## config.mk

```make
export PLATFORM = asap7
export DESIGN_NAME = serial_add_sequencer
export DESIGN_NICKNAME = d
export VERILOG_FILES = /design/src/rtl/serial_add_sequencer.sv
export SDC_FILE = /design/constraint.sdc
export NUM_CORES = 1
export LEC_CHECK = 0
export ABC_AREA = 1
export BUFFER_PORTS_ARGS = -buffer_cell BUFx2_ASAP7_75t_R
export CORE_MARGIN = 1
export CORE_UTILIZATION = 35
export CORNER = BC
export CTS_CLUSTER_DIAMETER = 40
export CTS_CLUSTER_SIZE = 12
export DETAILED_ROUTE_END_ITERATION = 8
export GPL_ROUTABILITY_DRIVEN = 0
export SKIP_LAST_GASP = 1
export SYNTH_ARGS = -nofsm -noshare
export SYNTH_HDL_FRONTEND = slang
export SYNTH_SLANG_ARGS = --single-unit
export TNS_END_PERCENT = 50
```

## constraint.sdc

```tcl
# times in ps, capacitances in fF
create_clock -name clk -period 285 [get_ports clk]
set_clock_uncertainty 20 [all_clocks]
set_input_delay 42.75 -clock clk [delete_from_list [all_inputs] [get_ports clk]]
set_output_delay 42.75 -clock clk [all_outputs]
set_load 1 [all_outputs]
```

## src/rtl/serial_add_sequencer.sv

```systemverilog
// Operand sequencer for the one-bit serial adder: accepts a parallel operand
// pair, streams it LSB-first into the adder and reassembles the parallel sum,
// carry-out and signed-overflow flag behind a valid/ready result handshake.
module serial_add_sequencer #(
  parameter int unsigned WIDTH = 8
) (
  input  logic             clk,
  input  logic             rst,
  input  logic             in_valid,
  output logic             in_ready,
  input  logic [WIDTH-1:0] op_a,
  input  logic [WIDTH-1:0] op_b,
  output logic             ser_a,
  output logic             ser_b,
  output logic             carry_clr,
  input  logic             ser_s,
  input  logic             ser_cout,
  output logic             out_valid,
  input  logic             out_ready,
  output logic [WIDTH-1:0] sum,
  output logic             cout,
  output logic             ovf
);

  localparam int unsigned CntW = $clog2(WIDTH + 1);
  localparam logic [CntW-1:0] CntMsbIn = CntW'(WIDTH - 2);
  localparam logic [CntW-1:0] CntLast  = CntW'(WIDTH - 1);

  typedef enum logic [1:0] {StIdle, StClear, StShift, StDone} state_e;

  state_e           state_q, state_d;
  logic [WIDTH-1:0] a_sh_q, a_sh_d;
  logic [WIDTH-1:0] b_sh_q, b_sh_d;
  logic [WIDTH-1:0] sum_sh_q, sum_sh_d;
  logic [CntW-1:0]  cnt_q, cnt_d;
  logic             c_msb_in_q, c_msb_in_d;
  logic             cout_q, cout_d;

  // State and datapath registers, synchronous active-high reset.
  always_ff @(posedge clk) begin
    if (rst) begin
      state_q    <= StIdle;
      a_sh_q     <= '0;
      b_sh_q     <= '0;
      sum_sh_q   <= '0;
      cnt_q      <= '0;
      c_msb_in_q <= 1'b0;
      cout_q     <= 1'b0;
    end else begin
      state_q    <= state_d;
      a_sh_q     <= a_sh_d;
      b_sh_q     <= b_sh_d;
      sum_sh_q   <= sum_sh_d;
      cnt_q      <= cnt_d;
      c_msb_in_q <= c_msb_in_d;
      cout_q     <= cout_d;
    end
  end

  // Next-state and datapath update.
  always_comb begin
    state_d    = state_q;
    a_sh_d     = a_sh_q;
    b_sh_d     = b_sh_q;
    sum_sh_d   = sum_sh_q;
    cnt_d      = cnt_q;
    c_msb_in_d = c_msb_in_q;
    cout_d     = cout_q;
    case (state_q)
      StIdle: begin
        if (in_valid) begin
          a_sh_d     = op_a;
          b_sh_d     = op_b;
          sum_sh_d   = '0;
          cnt_d      = '0;
          c_msb_in_d = 1'b0;
          cout_d     = 1'b0;
          state_d    = StClear;
        end
      end
      StClear: state_d = StShift;
      StShift: begin
        sum_sh_d = {ser_s, sum_sh_q[WIDTH-1:1]};
        a_sh_d   = a_sh_q >> 1;
        b_sh_d   = b_sh_q >> 1;
        cnt_d    = cnt_q + CntW'(1);
        // Carry out of bit WIDTH-2 is the carry into the MSB.
        if (cnt_q == CntMsbIn) c_msb_in_d = ser_cout;
        if (cnt_q == CntLast) begin
          cout_d  = ser_cout;
          state_d = StDone;
        end
      end
      StDone: begin
        if (out_ready) state_d = StIdle;
      end
      default: state_d = StIdle;
    endcase
  end

  // Outputs decoded from registered state only.
  always_comb begin
    in_ready  = (state_q == StIdle);
    carry_clr = (state_q == StClear);
    ser_a     = (state_q == StShift) & a_sh_q[0];
    ser_b     = (state_q == StShift) & b_sh_q[0];
    out_valid = (state_q == StDone);
    sum       = sum_sh_q;
    cout      = cout_q;
    ovf       = c_msb_in_q ^ cout_q;
  end

endmodule

```

Word level (Yosys, flattened, before mapping)
Index checks and enable logic that the tools add are counted.
Word-level totals
  output and inout port bits: 15
  logic and storage cells: 43
  input port bits: 22
  register bits: 32
Operators by class
  add/subtract/negate cells: 1
  mux-type cells: 17
  equality and inequality tests: 9
  reduce and logical (&&, ||, !) cells: 6
  bitwise logic cells: 3
Operators with widths (number)
  case mux 8 bit (2 select lines): 3
  two-way mux 8 bit: 3
  AND reduction 3 bit: 3
  equality test 4 x 3 -> 1 bit, second input constant: 2
  case mux 2 bit (4 select lines): 1
  case mux 4 bit (2 select lines): 1
  two-way mux 2 bit: 3
  inequality test 2 bit, second input constant: 3
  adder 4 x 1 -> 4 bit, second input constant: 1
  equality test 2 bit, second input constant: 2
  two-way mux 4 bit: 1
  case mux 1 bit (2 select lines): 2
  two-way mux 1 bit: 3
  bitwise AND 1 bit: 2
  equality test 2 x 1 -> 1 bit, second input constant: 1
  logical NOT 2 bit: 1
  inequality test 2 x 1 -> 1 bit, second input constant: 1
  AND reduction 2 bit: 1
  nonzero test 2 bit: 1
  XOR 1 bit: 1

Longest topological paths before layout
Gate-level depths: netlist of the first run.
  depth after elaboration: 3
  depth in mapped cells: 7
  mapped depth without buffers: 5

Worst setup path after synthesis of the first run
Ideal clock, no wire load.
  path type: register to output
  from: register state_q[1]
  to: output ser_a
  cell stages (with the launch flop): 6
  path slack: 113.9 ps
  required time: 222.2 ps
  buffers on the path: 2
  arrival: 108.3 ps
  path through: DFFHQNx1 -> BUFx6f -> INVx4 -> NAND2x2 -> BUFx3 -> NOR2x1
Between the ends
  longest elaborated chain between the ends: 2
Ends and longest elaborated chain
  start: declaration: RTL line 31  | state_e state_q, state_d;
  start signal: assignment: RTL line 42  | state_q <= StIdle;
  start signal: assignment: RTL line 50  | state_q <= state_d;
  equality test 2 bit: RTL line 105  | ser_a = (state_q == StShift) & a_sh_q[0];
  bitwise AND 1 bit: RTL line 105
  end: declaration: RTL line 13  | output logic ser_a,
Every way passes these cells.

Worst setup path after layout of the first run
  from: register state_q[0]
  to: output ser_b
Between the ends
  longest elaborated chain between the ends: 2
Ends and longest elaborated chain
  equality test 2 bit: RTL line 106  | ser_b = (state_q == StShift) & b_sh_q[0];
  bitwise AND 1 bit: RTL line 106
  end: declaration: RTL line 14  | output logic ser_b,
Every way passes these cells.

==> results.ini, run 1 <==
[drt]
m4_wirelength_um=28
post_drt_wl_per_cell_um=1.49
wl_m3_um=193
avgViaCountPerCell=5.83
route.vias.total=1668
drtIter0Drc=13
drc=0
wirelength_um=426
wl_m2_um=184
drtPass1Iterations=2
antenna_left=0

[worst_setup_path]
r2r_end=a_sh_q[6]$_SDFFE_PP0P_
path_class=reg2out
worstPathArrival_ps=185
ff2ff_path_depth=5
endpoint_kind=primary output
worstPathRequired_ps=222
r2r_slack_ps=65
cp_max_fo=16
crit_path_start_kind=flip-flop
r2r-start=state_q[0]$_SDFFE_PP0P_

[grt]
first_global_vias=1676
grt-ovfl-total=0
grt_pass1_wl_um=725
grt_max_degree=32
grt_usage_pct=5.17

[clock_tree]
root_buffer=BUFx2
worstSkewPairLatency_ps=37
cts.path.max_buffers=2
cts.repair.resized=0
numCtsBuffers=5
htree_levels=2
cts_post_setup_buffers_inserted=0
postCtsHoldBufs=3
cts_tree=built
cts_sinks=32
clk_pin_slew_ps=22

[sta]
rsz0062_at_grt=no
max_clock_freq_ghz=4.04
hold_viol=0
tightest_slew_ps=108
final.setup.tns_ps=0
slew_headroom_pct=66.1
setup_viol=0
final.setup.worst_slack_ps=37.6
min_period_ps=247
fin_crit_sh_pct=86.8
slew_viol_final=0

[placement]
place_ws_ps=72.0
port_buffers=36
post-dp-hpwl_um=297

[yosys]
avgSynthCellArea_um2=0.130
synth.most_common_cell=DFFHQNx1
synth_warnings=1
synth_top_cell_by_area=DFFHQNx1
synth_top_area_share_pct=37.3
yosys-top-cells-count=32 x DFFHQNx1, 23 x NOR2x1, 21 x INVx1, 21 x NAND2x1, 20 x AOI21x1
async_reset_ff_share_pct=0
ys_top_cells_by_area=DFFHQNx1 37%, AOI21x1 9.3%, NOR2x1 8.1%, NAND2x1 7.4%, OA21x2 6.9%
ys.flop_type=DFFHQNx1
yosysSeqAreaShare_pct=37.3
synth_seq_cells=32
ys_types=22
syn_area_um2=25.0
synth_cells=192
syn-num-nets=214

[outcome]
status=finished, final reports clean

[layout]
final_nets=247
syn_to_final_growth_pct=14.2
drive_above_1_share_pct=32.7
fin_util_pct=42.1
antenna-diode-count=0

[flow_run]
cap_violations=0

[die]
rows=30
start_util_pct=36.9
io_pins=37
die_h_um=10.4
core-area_um2=67.8
floorplan.die_area_um2=109
die_width_um=10.4

[pwr]
power_mw=0.401
max-vdd-ir-drop_mv=2.60
p_leak_nw=15.8
power.density_nw_per_um2=14100

[hold_path]
min_from=out_ready
hp-class=in2reg
min_to=state_q[1]$_SDFFE_PP0P_
hold_depth=3

==> placed cells by master (no fill, tap or decap) <==
| master | instances |
|---|---|
| INVx3 | 1 |
| AOI21x1 | 20 |
| INVx4 | 2 |
| NAND2x1 | 21 |
| BUFx4f | 2 |
| AOI22x1 | 10 |
| INVx1 | 21 |
| BUFx2 | 44 |
| OA21x2 | 17 |
| AOI211x1 | 1 |
| NAND2x2 | 1 |
| DFFHQNx1 | 32 |
| OA211x2 | 2 |
| AND2x2 | 2 |
| XOR2x2 | 1 |
| NOR2x1 | 23 |
| NAND3x1 | 2 |
| OAI21x1 | 5 |
| AND3x1 | 1 |
| AO21x1 | 16 |
| AO21x2 | 1 |
| BUFx3 | 1 |
==> cells by family (layout without fill, tap and decap cells) <==
logic type	count (synthesis)	count (layout)	synth area share (%)
compound gates	72	72	32.1
flops	32	32	37.3
xor+xnor	1	1	0.642
simple gates	50	50	18.3
buf+inv	37	71	11.6
==> report_power, final <==
part,internal (mW),switching (mW)
Sequential,0.187,0.0111
Combinational,0.0411,0.0584
Clock,0.0423,0.0612
Total,0.271,0.131
==> sequential cells by signal, summed over array words and instances (netlist names) <==
signal and flops:
a_sh_q 8, b_sh_q 8, c_msb_in_q 1, cnt_q 4, cout 1, state_q 2, sum 8
==> metrics by stage <==
stage | cells | hold slack [ps] | cell area, um2
6_report | 286 | 7.86 | 28.5
5_1_grt | 286 | 6.44 | 28.5
4_1_cts | 286 | 6.74 | 28.5
3_5_place_dp | 275 | 24.9 | 27.6
3_3_place_gp | 275 | 24.6 | 27.6
2_1_floorplan | 192 | 23.7 | 25.0
==> layout make-up <==
cell class,instances,area [um2]
Inverter,23,1.09
Timing Repair Buffer,40,2.93
Clock inverter,1,0.0729
Tap cell,60,1.75
Multi-Input combinational cell,123,12.8
Fill cell,357,39.3
Clock buffer,7,0.598
Sequential cell,32,9.33
==> layer usage <==
layer  GRT usage (%)  part of all wire (%)  vias up
M7                 0                     0        -
M6                 0                     0        0
M5              2.21                   4.7        0
M4              2.24                   6.6       26
M3              9.57                    45       62
M2              11.3                    43      888
M1                 -                     -      692
==> how the worst max path moves through the flow <==
stage                                  startpoint                     end  slack, ps  cells after the start
final                     state_q[0]$_SDFFE_PP0P_                   ser_b         38                      3
after global placement    state_q[0]$_SDFFE_PP0P_  a_sh_q[6]$_SDFFE_PP0P_         76                      5
after floorplan           state_q[1]$_SDFFE_PP0P_                   ser_a        114                      5
after detailed placement  state_q[0]$_SDFFE_PP0P_  a_sh_q[6]$_SDFFE_PP0P_         72                      5
after CTS                 state_q[0]$_SDFFE_PP0P_                   ser_b         38                      3
after global routing      state_q[0]$_SDFFE_PP0P_                   ser_b         29                      3
==> worst max-delay path, stage by stage, from the launching register on <==
cell	delay (ps)
DFFHQNx1	65
NAND2x2	46
NOR2x1	15
BUFx2	17
(Power assumes the default switching activity.)
==> run 2: changes to the inputs <==
Settings changed: BUFFER_PORTS_ARGS -buffer_cell BUFx2_ASAP7_75t_R to -buffer_cell BUFx4_ASAP7_75t_R.
==> results.ini, run 2 (same netlist as run 1, synthesis figures left out) <==
[die]
die_width_um=10.4  ; unchanged
die_h_um=10.4  ; unchanged
rows=30  ; unchanged
start_util_pct=36.9  ; unchanged
core-area_um2=67.8  ; unchanged
floorplan.die_area_um2=109  ; unchanged
io_pins=37  ; unchanged

[sta]
fin_crit_sh_pct=87.0  ; +0.21 points
slew_viol_final=0  ; unchanged
min_period_ps=248  ; +0.589 ps
hold_viol=0  ; unchanged
final.setup.worst_slack_ps=37.0  ; -0.589 ps
final.setup.tns_ps=0  ; unchanged
hold_slack_ps=2.35  ; -5.51 ps
tightest_slew_ps=110  ; +1.44 ps
rsz0062_at_grt=no
max_clock_freq_ghz=4.03  ; -0.24%
setup_viol=0  ; unchanged
slew_headroom_pct=65.7  ; -0.45 points

[pwr]
p_switching_mw=0.130  ; -0.80%
combinationalPowerShare_pct=25.8  ; +1.0 points
power.density_nw_per_um2=13800  ; -1.9%
max-vdd-ir-drop_mv=2.01  ; -23%
seqPwrFrac_pct=49.0  ; -0.4 points
power.switching_fraction_pct=32.0  ; -0.57 points
power_mw=0.405  ; +0.96%
internal_power_mw=0.276  ; +1.8%
p_clk_share_pct=25.3  ; -0.5 points
p_leak_nw=16.9  ; +7.1%

[layout]
drive_above_1_share_pct=31.8  ; -0.90 points
final_nets=244  ; -1.2%
nFillCells=364  ; +2.0%
layout_common_cells=36 x BUFx4, 32 x DFFHQNx1, 23 x NOR2x1
antenna-diode-count=0  ; unchanged
final_common_cell=BUFx4
fin_cells=283  ; -1.0%
syn_to_final_growth_pct=17.5

[clock_tree]
numCtsBuffers=5  ; unchanged
worstSkewPairLatency_ps=37  ; about the same
postCtsHoldBufs=0  ; -3
htree_levels=2  ; unchanged
cts_post_setup_buffers_inserted=0  ; unchanged
cts_tree=built
cts.path.max_buffers=2  ; unchanged
cts.repair.resized=0  ; unchanged
cts_sinks=32  ; unchanged
clk_pin_slew_ps=23  ; about the same
root_buffer=BUFx2

[drt]
drtIter0Drc=39  ; +26
post_drt_wl_per_cell_um=1.51  ; +1.5%
antenna_left=0  ; unchanged
drtPass1Iterations=2  ; unchanged
top_layer_used=M5
m4_wirelength_um=26  ; -7.1%
route.vias.total=1588  ; -4.8%
drc=0  ; unchanged
wl_m2_um=189  ; +2.7%
avgViaCountPerCell=5.61  ; -3.8%
wl_m3_um=193  ; unchanged
wirelength_um=428  ; +0.47%

[grt]
grt_usage_pct=5.17  ; about the same
grt-ovfl-total=0  ; unchanged
grt_max_degree=32  ; unchanged
first_global_vias=1619  ; -3.4%
grt_pass1_wl_um=713  ; -1.7%

[outcome]
status=finished, final reports clean

[worst_setup_path]
path_class=reg2out
crit_path_start_kind=flip-flop
cp_max_fo=16  ; unchanged
worstPathArrival_ps=185  ; about the same
worstPathRequired_ps=222  ; about the same
endpoint_kind=primary output

[placement]
dp.cells=275  ; unchanged
port_buffers=36  ; unchanged
place_ws_ps=75.1  ; +3.05 ps
post-dp-hpwl_um=299  ; +0.61%

[flow_run]
cap_violations=0  ; unchanged

[hold_path]
hp-class=in2reg

-- run 2: power groups by stage --
stage                     sequential [mW]  combinational (mW)  clock [mW]
after floorplan                     0.201               0.102           0
after global placement              0.206               0.105           0
after detailed placement            0.205               0.105           0
after CTS                           0.199               0.105       0.104
after global routing                0.200               0.110       0.109
final                               0.199               0.104       0.102
-- run 2: worst max-delay path, cell delays in order (launching register included) --
cell and delay, ps:
DFFHQNx1 64, NAND2x2 45, NOR2x1 14, BUFx4 21
-- run 2: per-stage QoR --
step           utilization (%)  instance area (um2)
5_1_grt                   43.3                 29.4
3_3_place_gp              42.3                 28.7
4_1_cts                   43.3                 29.4
3_5_place_dp              42.3                 28.7
6_report                  43.3                 29.4
2_1_floorplan                -                 25.0
-- run 2: area by class of cell --
cell class | instances | area (um2) | area share, %
multi-input combinational | 123 | 12.8 | 43.4
sequential | 32 | 9.33 | 31.8
timing repair buffer | 37 | 3.76 | 12.8
tap | 60 | 1.75 | 5.96
inverter | 23 | 1.09 | 3.72
clock buffer | 7 | 0.598 | 2.04
clock inverter | 1 | 0.0729 | 0.248
-- run 2: final timing paths --
| path | from | end | slack [ps] | depth (start not counted) |
|---|---|---|---|---|
| worst max-delay path | state_q[0]$_SDFFE_PP0P_ | ser_b | 37 | 3 |
| worst min-delay path | op_a[7] | a_sh_q[7]$_SDFFE_PP0P_ | 2 | 3 |
| worst max register to register | state_q[0]$_SDFFE_PP0P_ | a_sh_q[3]$_SDFFE_PP0P_ | 70 | 5 |
| worst min register to register | b_sh_q[6]$_SDFFE_PP0P_ | b_sh_q[6]$_SDFFE_PP0P_ | 25 | 2 |
-- run 2: metal layers --
metal | up-vias | track usage [%]
M4 | 26 | 1.98
M1 | 686 | -
M3 | 62 | 9.46
M5 | 0 | 2.21
M2 | 814 | 11.7
M6 | 0 | 0
M7 | - | 0
==> run 3: changes to the inputs <==
Settings changed: BUFFER_PORTS_ARGS -buffer_cell BUFx4_ASAP7_75t_R to unset, DONT_BUFFER_PORTS set to 1.
==> results.ini, run 3 (same netlist as run 1, synthesis figures left out) <==
[worst_setup_path]
endpoint_kind=primary output
crit_path_start_kind=flip-flop
cp_max_fo=27  ; +11
path_class=reg2out
ff2ff_path_depth=5  ; unchanged
worstPathRequired_ps=222  ; about the same
worstPathArrival_ps=188  ; +2 ps

[sta]
final.setup.worst_slack_ps=34.6  ; -2.33 ps
hold_viol=0  ; unchanged
slew_viol_final=0  ; unchanged
fin_crit_sh_pct=87.8  ; +0.82 points
rsz0062_at_grt=no
min_period_ps=250  ; +2.33 ps
tightest_slew_ps=114  ; +4.44 ps
setup_viol=0  ; unchanged
hold_slack_ps=6.56  ; +4.21 ps
slew_headroom_pct=64.3  ; -1.4 points
final.setup.tns_ps=0  ; unchanged
max_clock_freq_ghz=3.99  ; -0.93%

[clock_tree]
numCtsBuffers=5  ; unchanged
cts_post_setup_buffers_inserted=0  ; unchanged
cts.path.max_buffers=2  ; unchanged
cts_sinks=32  ; unchanged
root_buffer=BUFx2
worstSkewPairLatency_ps=38  ; about the same
cts_tree=built
htree_levels=2  ; unchanged
clk_pin_slew_ps=25  ; +2 ps

[grt]
grt_max_degree=32  ; unchanged
grt-ovfl-total=0  ; unchanged
first_global_vias=1557  ; -3.8%
grt_pass1_wl_um=705  ; -1.1%
grt_usage_pct=5.02  ; -0.15 points

[flow_run]
cap_violations=0  ; unchanged

[placement]
port_buffers=0  ; -100%
place_area_um2=25.0  ; -13%
post-dp-hpwl_um=288  ; -3.6%
dp.cells=239  ; -13%
place_ws_ps=68.2  ; -6.89 ps

[die]
rows=30  ; unchanged
start_util_pct=36.9  ; unchanged
die_h_um=10.4  ; unchanged
floorplan.die_area_um2=109  ; unchanged
core-area_um2=67.8  ; unchanged
io_pins=37  ; unchanged
die_width_um=10.4  ; unchanged

[layout]
drive_above_1_share_pct=27.3  ; -4.6 points
final_common_cell=DFFHQNx1
nFillCells=341  ; -6.3%
syn_to_final_growth_pct=10.3
fin_util_pct=40.7  ; -2.6 points
antenna-diode-count=0  ; unchanged
final_nets=230  ; -5.7%
fin_cells=269  ; -4.9%
layout_common_cells=32 x DFFHQNx1, 27 x BUFx2, 23 x NOR2x1
final_cell_area_um2=27.6  ; -6.1%

[pwr]
power.density_nw_per_um2=15800  ; +14%
power_mw=0.435  ; +7.2%
max-vdd-ir-drop_mv=3.70  ; +84%
p_leak_nw=15.1  ; -11%

[drt]
route.vias.total=1588  ; unchanged
post_drt_wl_per_cell_um=1.57  ; +4.0%
drc=0  ; unchanged
antenna_left=0  ; unchanged
drtPass1Iterations=2  ; unchanged
avgViaCountPerCell=5.90  ; +5.2%
drtIter0Drc=34  ; -13%
wirelength_um=423  ; -1.2%

[outcome]
status=finished, final reports clean

[hold_path]
hp-class=in2reg
hold_depth=3  ; unchanged

run 3: changes by cell type in the layout (fill, tap and decap cells not counted):
cell,delta
BUFx12,+2
BUFx4,-36
BUFx4f,-1
BUFx2,+22
INVx3,-1
run 3: power by group:
part	internal, mW	total (mW)	switching, mW
combinational	0.0393	0.0970	0.0577
clock	0.0791	0.139	0.0602
sequential	0.187	0.198	0.0109
run 3: final timing paths:
path                           start                      end  slack, ps
max          state_q[0]$_SDFFE_PP0P_                    ser_b         35
min                        out_ready  state_q[1]$_SDFFE_PP0P_          7
max reg2reg  state_q[0]$_SDFFE_PP0P_   b_sh_q[3]$_SDFFE_PP0P_         64
min reg2reg   a_sh_q[2]$_SDFFE_PP0P_   a_sh_q[2]$_SDFFE_PP0P_         26
run 3: critical path, stage by stage (launching register included):
cell and delay [ps]:
DFFHQNx1 65, NAND2x2 59, NOR2x1 18
run 3: repair_timing:
item	CTS	global route
hold endpoints to repair	29	0
hold buffers	22	0
gates resized for setup	0	0
run 3: metal layers:
layer,vias up,wire (um),GRT usage (%)
M1,658,-,-
M2,829,173,11.2
M3,75,184,9.06
M4,26,39,2.35
M5,0,25,2.02
M6,0,0,0
M7,-,0,0
run 3: cell type report:
cell class | instances | area [um2] | share of cell area (%)
tap | 60 | 1.75 | 6.35
inverter | 23 | 1.09 | 3.97
sequential | 32 | 9.33 | 33.8
multi-input combinational | 123 | 12.8 | 46.3
clock buffer | 8 | 0.948 | 3.44
timing repair buffer | 23 | 1.69 | 6.13
